### config.mk
export PLATFORM = asap7
export DESIGN_NAME = mem_stream_reader
export DESIGN_NICKNAME = d
export VERILOG_FILES = /design/src/rtl/mem_stream_reader.sv
export SDC_FILE = /design/constraint.sdc
export NUM_CORES = 1
export LEC_CHECK = 0
export BUFFER_PORTS_ARGS = -buffer_cell BUFx2_ASAP7_75t_R
export CORE_UTILIZATION = 36
export CORNER = BC
export CTS_CLUSTER_DIAMETER = 40
export DETAILED_ROUTE_END_ITERATION = 12
export PLACE_DENSITY = 0.56
export SLEW_MARGIN = 10
export SYNTH_ARGS = -nofsm -noshare
export SYNTH_HDL_FRONTEND = slang
export SYNTH_SLANG_ARGS = --single-unit
export TNS_END_PERCENT = 100
### constraint.sdc
# times in ps, capacitances in fF
create_clock -name clk -period 224 [get_ports clk]
set_clock_uncertainty 10 [all_clocks]
set_input_delay 11.2 -clock clk [delete_from_list [all_inputs] [get_ports clk]]
set_output_delay 11.2 -clock clk [all_outputs]
set_load 2 [all_outputs]
### src/rtl/mem_stream_reader.sv
// -----------------------------------------------------------------------------
// mem_stream_reader
//
// Reads a burst of consecutive words from a synchronous-read memory and
// presents them as a valid/ready stream. A burst is requested with a one-cycle
// start pulse carrying a base address and a word count. Addresses wrap modulo
// 2**DEPTH. The memory returns data one cycle after the address is presented.
// A 2-entry FIFO absorbs downstream back-pressure. Read issue is throttled so
// that buffered words plus the pending read never exceed the FIFO capacity.
//
// Parameters
//   DEPTH          memory address width (2**DEPTH words)
//   WIDTH          data word width
//
// Ports
//   clk            rising-edge clock
//   reset          synchronous active-high reset
//   start          one-cycle burst request (honoured only while idle)
//   base_addr      first word address, sampled with an accepted start
//   count          burst length 0..2**DEPTH, sampled with an accepted start
//   mem_read_addr  read address to the memory
//   mem_data       memory read data, valid the cycle after the address
//   out_data       stream data (FIFO head)
//   out_valid      out_data valid
//   out_ready      downstream accepts the word when high with out_valid
//   out_last       head word is the final word of the burst
//   busy           a burst is in progress
//   done           one-cycle pulse after the final word is accepted
// -----------------------------------------------------------------------------
module mem_stream_reader #(
  parameter int DEPTH = 8,
  parameter int WIDTH = 16
) (
  input  logic             clk,
  input  logic             reset,
  input  logic             start,
  input  logic [DEPTH-1:0] base_addr,
  input  logic [DEPTH:0]   count,
  output logic [DEPTH-1:0] mem_read_addr,
  input  logic [WIDTH-1:0] mem_data,
  output logic [WIDTH-1:0] out_data,
  output logic             out_valid,
  input  logic             out_ready,
  output logic             out_last,
  output logic             busy,
  output logic             done
);

  typedef enum logic [1:0] {
    ST_IDLE  = 2'd0,
    ST_RUN   = 2'd1,
    ST_DRAIN = 2'd2
  } state_t;

  localparam logic [DEPTH:0]   REM_ONE  = {{DEPTH{1'b0}}, 1'b1};
  localparam logic [DEPTH-1:0] ADDR_ONE = {{(DEPTH-1){1'b0}}, 1'b1};

  // Control state
  state_t           state_q,          state_d;
  logic [DEPTH-1:0] addr_q,           addr_d;
  logic [DEPTH-1:0] rd_addr_q,        rd_addr_d;
  logic [DEPTH:0]   remaining_q,      remaining_d;
  logic             in_flight_q,      in_flight_d;
  logic             in_flight_last_q, in_flight_last_d;
  logic [1:0]       fifo_cnt_q,       fifo_cnt_d;
  logic             wr_ptr_q,         wr_ptr_d;
  logic             rd_ptr_q,         rd_ptr_d;
  logic             done_q,           done_d;

  // FIFO storage (data path, not reset; validity tracked by fifo_cnt_q)
  logic [WIDTH-1:0] fifo_data_q [2];
  logic [WIDTH-1:0] fifo_data_d [2];
  logic             fifo_last_q [2];
  logic             fifo_last_d [2];

  logic             pop;
  logic             push;
  logic             issue;
  logic [2:0]       occ_after;
  logic             head_last;

  assign out_valid = (fifo_cnt_q != 2'd0);
  assign out_data  = fifo_data_q[rd_ptr_q];
  assign head_last = fifo_last_q[rd_ptr_q];
  assign out_last  = out_valid & head_last;
  assign busy      = (state_q != ST_IDLE);
  assign done      = done_q;

  assign pop  = out_valid & out_ready;
  // The read issued last cycle returns its data in this cycle.
  assign push = in_flight_q;

  // Occupancy the FIFO would have after this cycle, counting the pending read
  // as already stored. A new read is allowed only if it still fits afterwards.
  assign occ_after = 3'(fifo_cnt_q) + 3'(in_flight_q) - 3'(pop);

  assign issue = (state_q == ST_RUN) && (remaining_q != '0) && (occ_after < 3'd2);

  // The address is visible in the issue cycle itself so the memory returns the
  // word one cycle later; otherwise the last issued address is held.
  assign mem_read_addr = issue ? addr_q : rd_addr_q;

  always_comb begin
    state_d          = state_q;
    addr_d           = addr_q;
    rd_addr_d        = rd_addr_q;
    remaining_d      = remaining_q;
    in_flight_d      = issue;
    in_flight_last_d = issue && (remaining_q == REM_ONE);
    fifo_cnt_d       = fifo_cnt_q + 2'(push) - 2'(pop);
    wr_ptr_d         = wr_ptr_q ^ push;
    rd_ptr_d         = rd_ptr_q ^ pop;
    done_d           = 1'b0;
    fifo_data_d      = fifo_data_q;
    fifo_last_d      = fifo_last_q;

    if (push) begin
      fifo_data_d[wr_ptr_q] = mem_data;
      fifo_last_d[wr_ptr_q] = in_flight_last_q;
    end

    unique case (state_q)
      ST_IDLE: begin
        if (start) begin
          addr_d      = base_addr;
          remaining_d = count;
          // An empty burst completes immediately without leaving IDLE.
          if (count == '0) begin
            done_d = 1'b1;
          end else begin
            state_d = ST_RUN;
          end
        end
      end

      ST_RUN: begin
        if (issue) begin
          rd_addr_d   = addr_q;
          addr_d      = addr_q + ADDR_ONE;
          remaining_d = remaining_q - REM_ONE;
          if (remaining_q == REM_ONE) begin
            state_d = ST_DRAIN;
          end
        end
      end

      ST_DRAIN: begin
        // All reads are issued; finish when the tagged final word is taken.
        if (pop && head_last) begin
          state_d = ST_IDLE;
          done_d  = 1'b1;
        end
      end

      default: begin
        state_d = ST_IDLE;
      end
    endcase
  end

  always_ff @(posedge clk) begin
    if (reset) begin
      state_q          <= ST_IDLE;
      addr_q           <= '0;
      rd_addr_q        <= '0;
      remaining_q      <= '0;
      in_flight_q      <= 1'b0;
      in_flight_last_q <= 1'b0;
      fifo_cnt_q       <= 2'd0;
      wr_ptr_q         <= 1'b0;
      rd_ptr_q         <= 1'b0;
      done_q           <= 1'b0;
    end else begin
      state_q          <= state_d;
      addr_q           <= addr_d;
      rd_addr_q        <= rd_addr_d;
      remaining_q      <= remaining_d;
      in_flight_q      <= in_flight_d;
      in_flight_last_q <= in_flight_last_d;
      fifo_cnt_q       <= fifo_cnt_d;
      wr_ptr_q         <= wr_ptr_d;
      rd_ptr_q         <= rd_ptr_d;
      done_q           <= done_d;
    end
  end

  always_ff @(posedge clk) begin
    fifo_data_q <= fifo_data_d;
    fifo_last_q <= fifo_last_d;
  end

endmodule

* Word level (Yosys, flattened, before mapping) *
Cells that the tools add are included.
W data, S select, Z words.

word-level totals
  bits in registers = 68
  input bits = 37
  output and inout port bits = 28
  word-level logic and storage cells = 80

cells by class
  $add $sub $neg = 6
  order comparisons = 4
  eq/ne operators = 8
  muxes and demuxes = 29
  bitwise logic cells = 6
  reductions and logical operators = 13

operators by type and width
  kind                   number
  $mux W16               4
  $bwmux W32             1
  $mux W8                3
  $mux W9                2
  $pmux W9 S2            1
  $demux W16 S1          1
  $pmux W8 S2            1
  $mux W2                5
  $eq A9 B1 Y1 const B   1
  $logic_not A9 Y1       1
  $reduce_bool A9 Y1     1
  $sub A9 B1 Y9 const B  1
  $add A8 B1 Y8 const B  1
  $ne A2 B2 Y1 const B   4
  $mux W1                7
  $pmux W2 S3            1
  $reduce_bool A2 Y1     3
  $logic_and A1 B1 Y1    5
  $reduce_and A5 Y1      1
  $ge A2 B2 Y1 const B   2
  $not A1 Y2             2
  $add A2 B1 Y3          1
  $lt A3 B2 Y1 const B   1
  $reduce_and A3 Y1      1
  other kinds (13)       15

* Depth between registers and ports, before layout *
Gate-level depths: netlist (run 1).

  depth after elaboration = 7
  mapped depth = 7
  depth with buffers taken out = 5

* Worst setup path after synthesis (run 1) *
OpenSTA, ideal clock, no wires.

  kind = register to register
  start = register remaining_q[4]
  end = register remaining_q[1]
  library setup time = 9.2 ps
  arrival time = 186.3 ps
  required time = 204.8 ps
  path slack = 18.5 ps
  stages on the path, launching flop included = 6
  buffers on the path = 1
  clock period less this slack = 205.5 ps
  path through = DFFHQNx1 AND5x2 AND4x2 AOI211x1 BUFx6f AO32x1

on the way
  longest elaborated chain between the ends = 5

RTL lines
  element                             line  RTL
  start: declaration                  62    logic [DEPTH:0] remaining_q, remaining_d;
  start signal: assignment            177   remaining_q <= remaining_d;
  $reduce_bool A9 Y1                  97    assign issue = (state_q == ST_RUN) && (remaining_q != '0) && (occ_after < 3'd2);
  $logic_and A1 B1 Y1 (2 in series)   97
  $ne A2 B2 Y1 (no source line)       --
  $reduce_and A3 Y1 (no source line)  --

No other way between the ends.
A chain may end at the register's enable or synchronous reset.

* Worst setup path in the final report (run 1) *
  start = register fifo_cnt_q[0]
  end = output port mem_read_addr[0]

on the way
  longest elaborated chain between the ends = 6
  elaborated cells between the ends (all ways) = 7
  classes of those cells = add/sub (2); order compare (1); mux (1); bitwise (1); reduce/logical (2)

RTL lines
  element                                                line  RTL
  start: declaration                                     65    logic [1:0] fifo_cnt_q, fifo_cnt_d;
  start signal: assignment                               180   fifo_cnt_q <= fifo_cnt_d;
  branches (longest 2 deep; another with $add A2 B1 Y3)  --
  $sub A3 B1 Y3 *                                        95    assign occ_after = 3'(fifo_cnt_q) + 3'(in_flight_q) - 3'(pop);
  $lt A3 B2 Y1 *                                         97
  $logic_and A1 B1 Y1 *                                  97
  $mux W8 *                                              --
  end: declaration                                       39    output logic [DEPTH-1:0] mem_read_addr,

Mark *: on every way between the ends.

==> report_table.html, run 1 <==
<table>
<tr><th>Metric</th><th>Value</th></tr>
<tr><th colspan="2">Power and ir drop</th></tr>
<tr><td>Total leakage power</td><td>0.0422 µW</td></tr>
<tr><td>Areal power density over the cells</td><td>roughly 26000 nW/µm²</td></tr>
<tr><td>Largest vdd supply drop</td><td>between 8 and 9 mV</td></tr>
<tr><th colspan="2">Floorplanning</th></tr>
<tr><td>Total I/O pin count</td><td>65</td></tr>
<tr><td>Total Die Area</td><td>about 190 µm²</td></tr>
<tr><td>Die Y</td><td>~14 µm</td></tr>
<tr><td>Initial Utilization</td><td>between 30% and 40%</td></tr>
<tr><td>Horiz. Die Dim</td><td>13.8 µm</td></tr>
<tr><td>Core Box Area</td><td>136 µm²</td></tr>
<tr><td>Number of rows in the core area</td><td>43</td></tr>
<tr><th colspan="2">Timing</th></tr>
<tr><td>Clock period minus worst slack</td><td>225 ps</td></tr>
<tr><td>Unrepaired setup endpoints after global routing</td><td>yes</td></tr>
<tr><td># setup viols final</td><td>2</td></tr>
<tr><td>Final number of hold-violating endpoints</td><td>0</td></tr>
<tr><td>Tightest Pin Transition</td><td>slightly above 100 ps</td></tr>
<tr><td>Fmax achieved</td><td>4.45 GHz</td></tr>
<tr><td>Final setup slack of the worst path</td><td>-0.589 ps</td></tr>
<tr><td>Max-slew headroom</td><td>approximately 68%</td></tr>
<tr><td>Max-slew violation count</td><td>0</td></tr>
<tr><td>Final clock period utilization by the worst path</td><td>100%</td></tr>
<tr><th colspan="2">Routing</th></tr>
<tr><td>Antenna Nets Post-Route</td><td>0</td></tr>
<tr><td>Drt initial violations</td><td>59</td></tr>
<tr><td>DR pass1 iterations</td><td>2</td></tr>
<tr><td>WL final</td><td>~1.1 mm</td></tr>
<tr><td>Detailed-routing wirelength on M2</td><td>about 440 µm</td></tr>
<tr><td>M4 Wirelength</td><td>slightly below 80 µm</td></tr>
<tr><td>Post-detailed-route DRC marker count</td><td>0</td></tr>
<tr><td>Via count normalized by instance count</td><td>5.95</td></tr>
<tr><td>Detailed-routed wire length on M3</td><td>between 500 and 600 µm</td></tr>
<tr><td>Routed wire per std cell</td><td>between 1.5 and 2 µm</td></tr>
<tr><td>Via Count</td><td>approximately 4100</td></tr>
<tr><th colspan="2">CTS</th></tr>
<tr><td>Clock slew at reported path FFs</td><td>between 15 and 20 ps</td></tr>
<tr><td>Clock tree buffer depth</td><td>2</td></tr>
<tr><td>Worst-skew pair later-pin latency</td><td>~46 ps</td></tr>
<tr><td>TritonCTS clock tree</td><td>built</td></tr>
<tr><td>Clk sink count</td><td>68</td></tr>
<tr><td>H-tree depth</td><td>3</td></tr>
<tr><td>Total clock buffers created by CTS</td><td>9</td></tr>
<tr><td>Cell at the root of the clock tree</td><td>BUFx4_ASAP7_75t_R</td></tr>
<tr><th colspan="2">Yosys</th></tr>
<tr><td>Cell types occupying the most area after synthesis</td><td>DFFHQNx1_ASAP7_75t_R, AO21x1_ASAP7_75t_R, NOR2x1_ASAP7_75t_R</td></tr>
<tr><td>Dominant register cell in the synthesized netlist</td><td>DFFHQNx1_ASAP7_75t_R</td></tr>
<tr><td>Most frequent cell after synthesis</td><td>DFFHQNx1_ASAP7_75t_R</td></tr>
<tr><td>Mean Syn Cell Area</td><td>approximately 0.13 µm²</td></tr>
<tr><td>Post-synth ARST share</td><td>0%</td></tr>
<tr><td>Share of the synthesized area in the top cell type</td><td>39.8%</td></tr>
<tr><td>Post-synth design cell area</td><td>49.8 µm²</td></tr>
<tr><td>Flip-flop and latch count after synthesis</td><td>68</td></tr>
<tr><td>Number of cells produced by synthesis</td><td>395</td></tr>
<tr><td>Synthesis warning total</td><td>1</td></tr>
<tr><td>Synth unique cells</td><td>28</td></tr>
<tr><td>Fraction of the yosys area taken by sequential cells</td><td>39.8%</td></tr>
<tr><td>Syn Nets</td><td>roughly 430</td></tr>
<tr><td>List of most frequent post-synthesis cells</td><td>DFFHQNx1_ASAP7_75t_R, AO21x1_ASAP7_75t_R, NOR2x1_ASAP7_75t_R, INVx1_ASAP7_75t_R, NAND2x1_ASAP7_75t_R</td></tr>
<tr><td>Cell taking the most area after synthesis</td><td>DFFHQNx1_ASAP7_75t_R</td></tr>
<tr><th colspan="2">Worst setup path</th></tr>
<tr><td>Critical path data required time</td><td>around 200 ps</td></tr>
<tr><td>Worst setup path category</td><td>reg2out</td></tr>
<tr><td>Crit start category</td><td>register</td></tr>
<tr><td>Critical path arrival</td><td>203 ps</td></tr>
<tr><td>Type of destination of the critical path</td><td>output pin</td></tr>
<tr><td>Critical path peak fanout</td><td>5</td></tr>
<tr><th colspan="2">Finish</th></tr>
<tr><td>Non-filler instance count after layout</td><td>between 600 and 700</td></tr>
<tr><td>Layout area overhead</td><td>38.9%</td></tr>
<tr><td>Final design instance area without fill</td><td>69.2 µm²</td></tr>
<tr><td>Diode count</td><td>0</td></tr>
<tr><td># nets final</td><td>633</td></tr>
<tr><td>Share of post-route cells with drive strength above 1</td><td>between 40% and 50%</td></tr>
<tr><th colspan="2">Global routing</th></tr>
<tr><td>Via count of the first global-routing pass</td><td>between 4000 and 5000</td></tr>
<tr><td>GR Overflow Total</td><td>0</td></tr>
<tr><td>Overall Global Routing Usage</td><td>slightly above 7%</td></tr>
<tr><td>Pin count of the biggest net entering global routing</td><td>33</td></tr>
<tr><td>First-pass GRT wire length</td><td>between 1.5 and 2 mm</td></tr>
<tr><th colspan="2">Placement</th></tr>
<tr><td>Placed instance count</td><td>539</td></tr>
<tr><td>HPWL Detailed</td><td>~690 µm</td></tr>
<tr><td>Number of buffers added on ports</td><td>64</td></tr>
<tr><td>Weighted congestion at the end of routability-driven global placement</td><td>between 0.5 and 0.6</td></tr>
<tr><td>Cell area after placement</td><td>56.7 µm²</td></tr>
<tr><th colspan="2">Outcome</th></tr>
<tr><td>Failing checks</td><td>negative setup slack</td></tr>
<tr><td>Outcome</td><td>finished, violations left</td></tr>
<tr><th colspan="2">Flow run</th></tr>
<tr><td>Max capacitance violation total</td><td>0</td></tr>
<tr><th colspan="2">Min path</th></tr>
<tr><td>Hold Crit Class</td><td>in2reg</td></tr>
</table>
-- registers in the layout, indices dropped and copies added, names as in the netlist --
register and flops:
fifo_data_q 32, remaining_q 9, wr_ptr_q 1, in_flight_last_q 1, in_flight_q 1, rd_addr_q 8
rd_ptr_q 1, done 1, fifo_last_q 2, fifo_cnt_q 2, addr_q 8, state_q 2
-- per-stage QoR --
| stage | power, µW | hold WS (ps) | setup WS [ps] | TNS, ps | utilization, % |
|---|---|---|---|---|---|
| floorplan | 1260 | 4.78 | 18.5 | 0 | - |
| global placement | 1390 | 17.9 | 20.5 | 0 | 41.7 |
| detailed placement | 1390 | 18.0 | 19.3 | 0 | 41.7 |
| CTS | 1820 | 0.942 | -3.77 | -23.2 | 50.1 |
| global route | 1900 | 0.107 | -8.03 | -53.5 | 50.8 |
| finish | 1830 | 1.76 | -0.589 | -0.977 | 50.8 |
-- metal layers --
layer  global-route usage [%]  share of wire (%)  vias up
M7                          0                  0        -
M5                       2.05                2.4        0
M2                       15.5                 41     2098
M3                       14.4                 49      195
M4                       2.59                7.4       39
M6                          0                  0        0
M1                          -                  -     1757
-- layout make-up --
type | instances | area, µm²
multi-input cells | 265 | 27.0
well taps | 86 | 2.51
clock inverters | 1 | 0.0729
fillers | 774 | 66.9
flip-flops and latches | 68 | 19.8
repair buffers | 215 | 16.6
inverters | 37 | 1.63
clock buffers | 15 | 1.52
-- critical path: stages, from the launching register on --
cell                  delay [ps]
DFFHQNx1_ASAP7_75t_R          42
AO21x1_ASAP7_75t_R            22
AO21x2_ASAP7_75t_R            25
AND3x4_ASAP7_75t_R            25
AND2x4_ASAP7_75t_R            18
AOI21x1_ASAP7_75t_R            8
BUFx3_ASAP7_75t_R             14
-- timing repair --
| action | CTS | global route |
|---|---|---|
| resized for setup | 15 | 7 |
| hold buffers | 104 | 0 |
| pin swaps | 6 | 6 |
| setup endpoints to repair | 8 | 20 |
| cloned | 1 | 1 |
| setup buffers | 17 | 9 |
| hold endpoints to repair | 60 | 0 |
-- power by group --
part	switching, µW	total, µW	internal [µW]
logic	311	748	437
registers	95.5	767	671
clock network	160	316	156
-- logic make-up after synthesis --
group | count (synthesis) | share of synthesized area (%)
XOR/XNOR | 1 | 0.322
AO/OA/AOI/OAI | 132 | 28.1
flip-flops | 68 | 39.8
AND/OR/NAND/NOR | 131 | 24.3
buffers and inverters | 63 | 7.44
-- worst paths after layout --
path / start / endpoint / slack (ps) / cells past startpoint
hold reg to reg: rd_addr_q[1] / rd_addr_q[1] / 32 / 1
setup / recovery: fifo_cnt_q[0] / mem_read_addr[0] / -0.6 / 6
hold / removal: start / state_q[0] / 2 / 4
setup reg to reg: remaining_q[4] / addr_q[7] / 10 / 7
-- cells in the final DEF, fill, tap and decap left out, drive strengths merged --
cell type | synthesis | routed
XNOR2 | 1 | 1
AND4 | 6 | 6
OA21 | 26 | 26
NAND3 | 1 | 1
NOR2 | 46 | 46
NOR3 | 2 | 2
OAI21 | 4 | 4
OA211 | 4 | 4
AND5 | 1 | 1
BUF | 26 | 230
AND2 | 16 | 16
OR2 | 2 | 2
AO21 | 59 | 59
NAND2 | 29 | 29
INV | 37 | 38
AO221 | 1 | 1
AO32 | 13 | 13
AOI21 | 13 | 13
AND3 | 16 | 17
AOI211 | 11 | 11
AO22 | 1 | 1
DFFHQN | 68 | 68
OR3 | 6 | 6
OR4 | 6 | 6
No activity file was read; power rests on OpenSTA's default activity.
==> inputs of run 2 (changes only) <==
- ABC_AREA: not set -> 1
==> run 2 against run 1 <==
Net effect:
- via count fell by 2.9%
- the flow still finishes with violations (negative setup slack)
- highest routed layer unchanged
- register-to-register slack improved by 2 ps
- fmax fell by 7.4%
- non-clock buffer count fell by 13
- cell area rose by 4.4%
==> report_table.html, run 2 <==
<table>
<tr><th>Metric</th><th>Value</th></tr>
<tr><th colspan="2">Floorplanning</th></tr>
<tr><td>Total Die Area</td><td>200 µm²</td></tr>
<tr><td>Initial Utilization</td><td>a little under two fifths</td></tr>
<tr><td>Core Box Area</td><td>around 140 µm²</td></tr>
<tr><td>Number of rows in the core area</td><td>44</td></tr>
<tr><td>Horiz. Die Dim</td><td>roughly 14 µm</td></tr>
<tr><td>Die Y</td><td>~14 µm</td></tr>
<tr><td>Total I/O pin count</td><td>65</td></tr>
<tr><th colspan="2">Yosys</th></tr>
<tr><td>Synth unique cells</td><td>27</td></tr>
<tr><td>Fraction of the yosys area taken by sequential cells</td><td>a little under two fifths</td></tr>
<tr><td>Post-synth design cell area</td><td>53.1 µm²</td></tr>
<tr><td>Number of cells produced by synthesis</td><td>~420</td></tr>
<tr><td>Mean Syn Cell Area</td><td>0.128 µm²</td></tr>
<tr><td>Syn Nets</td><td>approximately 450</td></tr>
<tr><td>Post-synth ARST share</td><td>0%</td></tr>
<tr><td>Cell types occupying the most area after synthesis</td><td>DFFHQNx1_ASAP7_75t_R, NAND2x1_ASAP7_75t_R, AOI21x1_ASAP7_75t_R</td></tr>
<tr><td>Dominant register cell in the synthesized netlist</td><td>DFFHQNx1_ASAP7_75t_R</td></tr>
<tr><td>Share of the synthesized area in the top cell type</td><td>37.3%</td></tr>
<tr><td>Most frequent cell after synthesis</td><td>NAND2x1_ASAP7_75t_R</td></tr>
<tr><td>Cell taking the most area after synthesis</td><td>DFFHQNx1_ASAP7_75t_R</td></tr>
<tr><td>Flip-flop and latch count after synthesis</td><td>roughly 70</td></tr>
<tr><td>Synthesis warning total</td><td>1</td></tr>
<tr><td>List of most frequent post-synthesis cells</td><td>NAND2x1_ASAP7_75t_R, DFFHQNx1_ASAP7_75t_R, OA21x2_ASAP7_75t_R, AOI21x1_ASAP7_75t_R, AND2x2_ASAP7_75t_R</td></tr>
<tr><th colspan="2">Finish</th></tr>
<tr><td>Area used by sequential logic in the layout</td><td>approximately 20 µm²</td></tr>
<tr><td>Share of post-route cells with drive strength above 1</td><td>between 50% and 60%</td></tr>
<tr><td>Area taken by multi-input logic gates</td><td>around 30 µm²</td></tr>
<tr><td>Biggest registers after layout</td><td>fifo_data_q (32), remaining_q (9)</td></tr>
<tr><td># nets final</td><td>between 600 and 700</td></tr>
<tr><td>Layout area overhead</td><td>35.9%</td></tr>
<tr><td>Core utilization of the finished layout</td><td>between 50% and 60%</td></tr>
<tr><td>Register with the most flip-flops</td><td>fifo_data_q</td></tr>
<tr><td>Final design instance area without fill</td><td>72.2 µm²</td></tr>
<tr><td>Number of fillers in the final layout</td><td>approximately 780</td></tr>
<tr><td>Non-filler instance count after layout</td><td>slightly above 700</td></tr>
<tr><td>Most used cells in the layout excluding fill and tap cells</td><td>BUFx2_ASAP7_75t_R, NAND2x1_ASAP7_75t_R, DFFHQNx1_ASAP7_75t_R, BUFx3_ASAP7_75t_R, OA21x2_ASAP7_75t_R</td></tr>
<tr><td>Diode count</td><td>0</td></tr>
<tr><td>Most common cell after layout, fill and taps aside</td><td>BUFx2_ASAP7_75t_R</td></tr>
<tr><td>Max reg flops</td><td>32</td></tr>
<tr><th colspan="2">Outcome</th></tr>
<tr><td>Outcome</td><td>finished, violations left</td></tr>
<tr><td>Failing checks</td><td>negative setup slack</td></tr>
<tr><th colspan="2">Routing</th></tr>
<tr><td>Antenna Nets Post-Route</td><td>0</td></tr>
<tr><td>M4 Wirelength</td><td>55 µm</td></tr>
<tr><td>Drt initial violations</td><td>33</td></tr>
<tr><td>WL final</td><td>roughly 1.0 mm</td></tr>
<tr><td>Routed wire per std cell</td><td>between 1 and 1.5 µm</td></tr>
<tr><td>Post-detailed-route DRC marker count</td><td>0</td></tr>
<tr><td>Via Count</td><td>~4000</td></tr>
<tr><td>Via count normalized by instance count</td><td>5.64</td></tr>
<tr><td>DR pass1 iterations</td><td>3</td></tr>
<tr><td>Detailed-routing wirelength on M2</td><td>435 µm</td></tr>
<tr><td>Detailed-routed wire length on M3</td><td>about 510 µm</td></tr>
<tr><th colspan="2">Timing</th></tr>
<tr><td>Final clock period utilization by the worst path</td><td>108%</td></tr>
<tr><td>Max-slew headroom</td><td>between 80 and 90%</td></tr>
<tr><td>Tightest Pin Transition</td><td>between 50 and 60 ps</td></tr>
<tr><td>Max-slew violation count</td><td>0</td></tr>
<tr><td>Clock period minus worst slack</td><td>about 240 ps</td></tr>
<tr><td># setup viols final</td><td>8</td></tr>
<tr><td>Fmax achieved</td><td>approximately 4.1 GHz</td></tr>
<tr><td>Final number of hold-violating endpoints</td><td>0</td></tr>
<tr><td>Unrepaired setup endpoints after global routing</td><td>yes</td></tr>
<tr><td>Final setup slack of the worst path</td><td>-18.5 ps</td></tr>
<tr><th colspan="2">Worst setup path</th></tr>
<tr><td>Largest incremental delay on the critical path</td><td>around 45 ps</td></tr>
<tr><td>Path depth of the worst reg2reg path</td><td>11</td></tr>
<tr><td>Critical path data required time</td><td>between 200 and 250 ps</td></tr>
<tr><td>Worst path slowest cell</td><td>DFFHQNx1_ASAP7_75t_R</td></tr>
<tr><td>Critical path peak fanout</td><td>7</td></tr>
<tr><td>Ordered list of cells on the worst path</td><td>INVx1 &gt; NAND2x1 &gt; NAND2x2 &gt; AOI21x1 &gt; INVx2 &gt; NOR2x2 &gt; BUFx6f &gt; OAI21x1 &gt; BUFx3</td></tr>
<tr><td>Worst setup path category</td><td>reg2out</td></tr>
<tr><td>Type of destination of the critical path</td><td>output pin</td></tr>
<tr><td>Critical path arrival</td><td>221 ps</td></tr>
<tr><td>Crit start category</td><td>register</td></tr>
<tr><th colspan="2">Power and ir drop</th></tr>
<tr><td>Switch share</td><td>31.4%</td></tr>
<tr><td>Total leakage power</td><td>between 0.04 and 0.05 µW</td></tr>
<tr><td>Internal</td><td>between 1000 and 1500 µW</td></tr>
<tr><td>Total net switching power</td><td>674 µW</td></tr>
<tr><td>Areal power density over the cells</td><td>29700 nW/µm²</td></tr>
<tr><td>Combinational group share of total power</td><td>between 40% and 50%</td></tr>
<tr><td>Sequential group share of total power</td><td>38.5%</td></tr>
<tr><td>Clock share of power</td><td>approximately a fifth</td></tr>
<tr><td>Largest vdd supply drop</td><td>5.70 mV</td></tr>
<tr><th colspan="2">Global routing</th></tr>
<tr><td>M4 usage</td><td>under 10%</td></tr>
<tr><td>Via count of the first global-routing pass</td><td>between 3000 and 4000</td></tr>
<tr><td>GRT M3 Usage</td><td>between 10% and 20%</td></tr>
<tr><td>GR Overflow Total</td><td>0</td></tr>
<tr><td>Layer carrying the most global-route usage</td><td>M2</td></tr>
<tr><td>Overall Global Routing Usage</td><td>a little under 7%</td></tr>
<tr><td>Pin count of the biggest net entering global routing</td><td>34</td></tr>
<tr><td>First-pass GRT wire length</td><td>about 1.7 mm</td></tr>
<tr><td>M2 routing resource usage after global routing</td><td>around 14%</td></tr>
<tr><th colspan="2">CTS</th></tr>
<tr><td>H-tree depth</td><td>3</td></tr>
<tr><td>Clock tree buffer depth</td><td>2</td></tr>
<tr><td>Total clock buffers created by CTS</td><td>9</td></tr>
<tr><td>Worst-skew pair later-pin latency</td><td>47 ps</td></tr>
<tr><td>TritonCTS clock tree</td><td>built</td></tr>
<tr><td>Cell at the root of the clock tree</td><td>BUFx4_ASAP7_75t_R</td></tr>
<tr><td>Clock slew at reported path FFs</td><td>roughly 17 ps</td></tr>
<tr><td>Clk sink count</td><td>68</td></tr>
<tr><th colspan="2">Flow run</th></tr>
<tr><td>Max capacitance violation total</td><td>0</td></tr>
<tr><th colspan="2">Placement</th></tr>
<tr><td>Weighted congestion at the end of routability-driven global placement</td><td>between 0.5 and 0.6</td></tr>
<tr><td>Number of buffers added on ports</td><td>between 60 and 70</td></tr>
<tr><td>HPWL Detailed</td><td>slightly above 700 µm</td></tr>
<tr><td>Cell area after placement</td><td>around 60 µm²</td></tr>
<tr><td>Placed instance count</td><td>565</td></tr>
<tr><th colspan="2">Min path</th></tr>
<tr><td>Hold path depth</td><td>5</td></tr>
<tr><td>Hold Crit Class</td><td>in2reg</td></tr>
</table>
run 2: path summary, 6_finish.rpt:
path | startpoint | to | slack (ps)
max reg2reg | fifo_cnt_q[0] | rd_addr_q[5] | 12
min | start | done | 2
min reg2reg | in_flight_last_q | fifo_last_q[0] | 28
max | fifo_cnt_q[0] | mem_read_addr[3] | -19
run 2: cell type report:
cell class | count | share of cell area (%)
multi-input cells | 295 | 41.8
flip-flops and latches | 68 | 27.5
repair buffers | 202 | 21.8
well taps | 88 | 3.55
clock buffers | 15 | 2.95
inverters | 35 | 2.32
clock inverters | 1 | 0.101
run 2: cells by family after synthesis:
group	Yosys count	synth area share [%]
xor+xnor	6	1.81
buf+inv	54	6.26
compound gates	114	23.3
flops	68	37.3
simple gates	174	31.3
run 2: worst max-delay path: cells and delay by family (launching register included):
family,cells,cell delay [ps]
AOI/OAI and AO/OA,2,22
buffers and inverters,4,64
DFF,1,45
and+or+nand+nor,3,40
run 2: repair_timing:
action                                 CTS  global route
gates cloned                             1             0
gates resized for setup                 12             1
pin swaps                               10             5
endpoints found under the hold margin   55             0
hold buffers                            98             0
setup buffers                           20             4
setup endpoints to repair                8            12
run 2: power groups by stage:
| stage | clock network, µW | registers (µW) | logic (µW) |
|---|---|---|---|
| 2_1_floorplan | 0 | 838 | 635 |
| 3_3_place_gp | 0 | 844 | 764 |
| 3_5_place_dp | 0 | 845 | 767 |
| 4_1_cts | 422 | 827 | 904 |
| 5_1_grt | 436 | 836 | 950 |
| 6_report | 415 | 826 | 903 |
run 2: metal layers:
layer	up-vias	share of wire, %
M7	-	0
M6	0	0
M5	0	3.4
M4	40	5.3
M3	113	49
M2	2093	42
M1	1724	-
run 2: per-stage QoR:
stage	setup slack (ps)	total power (µW)	hold slack, ps	setup TNS [ps]
final	-18.5	2140	1.82	-137
after global routing	-28.3	2220	0.516	-215
after CTS	-19.7	2150	0.0780	-147
after detailed placement	1.85	1610	19.6	0
after global placement	5.00	1610	19.5	0
after floorplan	19.7	1470	6.77	0
==> inputs of run 3 (changes only) <==
--- a/config.mk
+++ b/config.mk
@@ -9,3 +9,3 @@
 export BUFFER_PORTS_ARGS = -buffer_cell BUFx2_ASAP7_75t_R
-export CORE_UTILIZATION = 36
+export CORE_UTILIZATION = 55
 export CORNER = BC
@@ -13,3 +13,3 @@
 export DETAILED_ROUTE_END_ITERATION = 12
-export PLACE_DENSITY = 0.56
+export PLACE_DENSITY = 0.78
 export SLEW_MARGIN = 10
==> constraint.sdc (replaced) <==
# times in ps, capacitances in fF
create_clock -name clk -period 235 [get_ports clk]
set_clock_uncertainty 10 [all_clocks]
set_input_delay 11.75 -clock clk [delete_from_list [all_inputs] [get_ports clk]]
set_output_delay 11.75 -clock clk [all_outputs]
set_load 1 [all_outputs]
==> run 3 against run 2 <==
Net effect:
- the run still ends with negative setup slack unresolved
- first-iteration DRC count increased by 94%
- register-to-register slack hardly changed
- sequential power shrank 4.8%
- global-route usage grew 2.6 points
- hold slack better by 2.2 ps
- cell area rose by 0.26%
- routed wire length fell by 3.4%
- critical path depth stayed put
- total power fell by 6.2%
- combinational power down 6.6%
- non-clock buffer count up 7
- critical endpoint is now mem_read_addr[1]
- largest cell class unchanged
- largest power group unchanged
- highest routed layer unchanged
==> report_table.html, run 3 (synthesis gave the netlist of run 2 again) <==
<table>
<tr><th>Metric</th><th>Value</th></tr>
<tr><th colspan="2">Routing</th></tr>
<tr><td>Post-detailed-route DRC marker count</td><td>0</td></tr>
<tr><td>Via Count</td><td>just over 4000</td></tr>
<tr><td>M4 Wirelength</td><td>around 80 µm</td></tr>
<tr><td>Antenna Nets Post-Route</td><td>0</td></tr>
<tr><td>Drt initial violations</td><td>64</td></tr>
<tr><td>Routed wire per std cell</td><td>about 1.4 µm</td></tr>
<tr><td>Detailed-routed wire length on M3</td><td>a little over 500 µm</td></tr>
<tr><td>Topmost layer with routed signal wires</td><td>M5</td></tr>
<tr><td>Via count normalized by instance count</td><td>about 5.8</td></tr>
<tr><td>DR pass1 iterations</td><td>3</td></tr>
<tr><td>WL final</td><td>between 1 and 1.5 mm</td></tr>
<tr><td>Detailed-routing wirelength on M2</td><td>around 370 µm</td></tr>
<tr><th colspan="2">Floorplanning</th></tr>
<tr><td>Initial Utilization</td><td>between 50% and 60%</td></tr>
<tr><td>Die Y</td><td>between 10 and 15 µm</td></tr>
<tr><td>Total I/O pin count</td><td>65</td></tr>
<tr><td>Total Die Area</td><td>between 100 and 150 µm²</td></tr>
<tr><td>Number of rows in the core area</td><td>36</td></tr>
<tr><td>Horiz. Die Dim</td><td>~12 µm</td></tr>
<tr><td>Core Box Area</td><td>about 95 µm²</td></tr>
<tr><th colspan="2">Finish</th></tr>
<tr><td>Most used cells in the layout excluding fill and tap cells</td><td>BUFx2_ASAP7_75t_R, NAND2x1_ASAP7_75t_R, DFFHQNx1_ASAP7_75t_R, OA21x2_ASAP7_75t_R</td></tr>
<tr><td>Most common cell after layout, fill and taps aside</td><td>BUFx2_ASAP7_75t_R</td></tr>
<tr><td>Biggest registers after layout</td><td>fifo_data_q (32), remaining_q (9)</td></tr>
<tr><td>Number of fillers in the final layout</td><td>~490</td></tr>
<tr><td>Diode count</td><td>0</td></tr>
<tr><td>Final design instance area without fill</td><td>about 72 µm²</td></tr>
<tr><td>Max reg flops</td><td>32</td></tr>
<tr><td>Register with the most flip-flops</td><td>fifo_data_q</td></tr>
<tr><td>Area taken by multi-input logic gates</td><td>30.6 µm²</td></tr>
<tr><td>Area used by sequential logic in the layout</td><td>about 20 µm²</td></tr>
<tr><td># nets final</td><td>~650</td></tr>
<tr><td>Share of post-route cells with drive strength above 1</td><td>54.7%</td></tr>
<tr><td>Non-filler instance count after layout</td><td>just under 700</td></tr>
<tr><td>Layout area overhead</td><td>36.3%</td></tr>
<tr><th colspan="2">Timing</th></tr>
<tr><td># setup viols final</td><td>8</td></tr>
<tr><td>Final clock period utilization by the worst path</td><td>103%</td></tr>
<tr><td>Clock period minus worst slack</td><td>~240 ps</td></tr>
<tr><td>Final number of hold-violating endpoints</td><td>0</td></tr>
<tr><td>Tightest Pin Transition</td><td>~88 ps</td></tr>
<tr><td>Max-slew violation count</td><td>0</td></tr>
<tr><td>Fmax achieved</td><td>between 4 and 5 GHz</td></tr>
<tr><td>Unrepaired setup endpoints after global routing</td><td>yes</td></tr>
<tr><td>Max-slew headroom</td><td>between 70 and 80%</td></tr>
<tr><td>Final setup slack of the worst path</td><td>-7.77 ps</td></tr>
<tr><th colspan="2">Min path</th></tr>
<tr><td>Hold path depth</td><td>4</td></tr>
<tr><td>Hold Crit Class</td><td>in2reg</td></tr>
<tr><th colspan="2">Worst setup path</th></tr>
<tr><td>Termination of the worst setup path</td><td>mem_read_addr[1]</td></tr>
<tr><td>Type of destination of the critical path</td><td>output pin</td></tr>
<tr><td>Crit start category</td><td>register</td></tr>
<tr><td>Path depth of the worst reg2reg path</td><td>11</td></tr>
<tr><td>R2r setup slk</td><td>11 ps</td></tr>
<tr><td>Largest incremental delay on the critical path</td><td>about 48 ps</td></tr>
<tr><td>Critical register-to-register path endpoint</td><td>remaining_q[2]</td></tr>
<tr><td>Worst setup path category</td><td>reg2out</td></tr>
<tr><td>Critical path data required time</td><td>213 ps</td></tr>
<tr><td>Critical path peak fanout</td><td>6</td></tr>
<tr><td>Worst setup path startpoint</td><td>remaining_q[7]</td></tr>
<tr><td>Ordered list of cells on the worst path</td><td>NAND2x1 &gt; NOR2x2 &gt; NAND2x2 &gt; OAI21x1 &gt; NOR2x2 &gt; BUFx6f &gt; NAND2x2 &gt; OAI21x1 &gt; BUFx3</td></tr>
<tr><td>Count of buffering cells on the critical path with inverters included</td><td>2</td></tr>
<tr><td>Number of cells on the critical path</td><td>9</td></tr>
<tr><td>Worst path top cell family by delay</td><td>simple AND/OR/NAND/NOR gates</td></tr>
<tr><td>Worst path slowest cell</td><td>DFFHQNx1_ASAP7_75t_R</td></tr>
<tr><td>Critical register-to-register path startpoint</td><td>fifo_cnt_q[0]</td></tr>
<tr><td>Critical path arrival</td><td>221 ps</td></tr>
<tr><th colspan="2">Global routing</th></tr>
<tr><td>Overall Global Routing Usage</td><td>under 10%</td></tr>
<tr><td>First-pass GRT wire length</td><td>about 1.7 mm</td></tr>
<tr><td>Via count of the first global-routing pass</td><td>around 4100</td></tr>
<tr><td>Pin count of the biggest net entering global routing</td><td>33</td></tr>
<tr><td>GR Overflow Total</td><td>0</td></tr>
<tr><th colspan="2">CTS</th></tr>
<tr><td>Clk sink count</td><td>just under 70</td></tr>
<tr><td>TritonCTS clock tree</td><td>built</td></tr>
<tr><td>Clock tree buffer depth</td><td>2</td></tr>
<tr><td>Total clock buffers created by CTS</td><td>9</td></tr>
<tr><td>Cell at the root of the clock tree</td><td>BUFx2_ASAP7_75t_R</td></tr>
<tr><td>H-tree depth</td><td>3</td></tr>
<tr><td>Clock slew at reported path FFs</td><td>between 20 and 30 ps</td></tr>
<tr><td>Worst-skew pair later-pin latency</td><td>approximately 46 ps</td></tr>
<tr><th colspan="2">Outcome</th></tr>
<tr><td>Outcome</td><td>finished, violations left</td></tr>
<tr><td>Failing checks</td><td>negative setup slack</td></tr>
<tr><th colspan="2">Placement</th></tr>
<tr><td>Number of buffers added on ports</td><td>64</td></tr>
<tr><td>Weighted congestion at the end of routability-driven global placement</td><td>~0.53</td></tr>
<tr><td>Worst setup slack before clock tree synthesis</td><td>between 10 and 15 ps</td></tr>
<tr><td>HPWL Detailed</td><td>658 µm</td></tr>
<tr><td>Placed instance count</td><td>544</td></tr>
<tr><td>Cell area after placement</td><td>59.3 µm²</td></tr>
<tr><th colspan="2">Power and ir drop</th></tr>
<tr><td>Areal power density over the cells</td><td>approximately 28000 nW/µm²</td></tr>
<tr><td>Largest vdd supply drop</td><td>roughly 10 mV</td></tr>
<tr><td>Total leakage power</td><td>about 0.047 µW</td></tr>
<tr><th colspan="2">Flow run</th></tr>
<tr><td>Max capacitance violation total</td><td>0</td></tr>
</table>
## run 3: how the worst min path moves through the flow
stage                                 end  slack [ps]          from
after global routing                 done           1     out_ready
final                                done           4     out_ready
after global placement     fifo_data_q[7]          20   mem_data[7]
after detailed placement  fifo_data_q[13]          20  mem_data[13]
after CTS                            done         0.1     out_ready
after floorplan           fifo_data_q[16]           7   mem_data[0]
## run 3: metal layers
| metal | track usage (%) | vias to the layer above |
|---|---|---|
| M7 | 0 | - |
| M6 | 0 | 0 |
| M5 | 3.25 | 0 |
| M4 | 3.05 | 39 |
| M3 | 20.2 | 182 |
| M2 | 19.1 | 2086 |
| M1 | - | 1735 |
## run 3: timing repair
item                       CTS  global route
hold buffers               111             0
setup endpoints to repair    8             9
setup buffers               19             3
gates resized for setup     19             3
pin swaps                    6             6
gates cloned                 1             0
hold endpoints to repair    55             0
## run 3: worst min-delay path: stages
cell and delay, ps:
BUFx2_ASAP7_75t_R 10, BUFx2_ASAP7_75t_R 19, AND4x1_ASAP7_75t_R 16, OA21x2_ASAP7_75t_R 16
## run 3: cell type report
cell class	count	share of cell area [%]
multi-input combinational	294	42.2
sequential	68	27.4
timing repair buffer	209	22.2
clock buffer	16	2.96
tap	72	2.90
inverter	35	2.32
## run 3: through the flow
step	TNS, ps	hold slack (ps)	util [%]	total power [µW]
2_1_floorplan	0	7.32	-	1380
3_3_place_gp	0	20.0	62.4	1490
3_5_place_dp	0	20.3	62.4	1500
4_1_cts	-45.2	0.127	75.8	2010
5_1_grt	-138	0.966	76.2	2080
6_report	-38.3	4.05	76.2	2010
## run 3: power breakdown
part | internal [µW] | leakage [µW] | switching, µW
clock | 223 | 0.00179 | 159
sequential | 677 | 0.0107 | 109
combinational | 486 | 0.0345 | 358
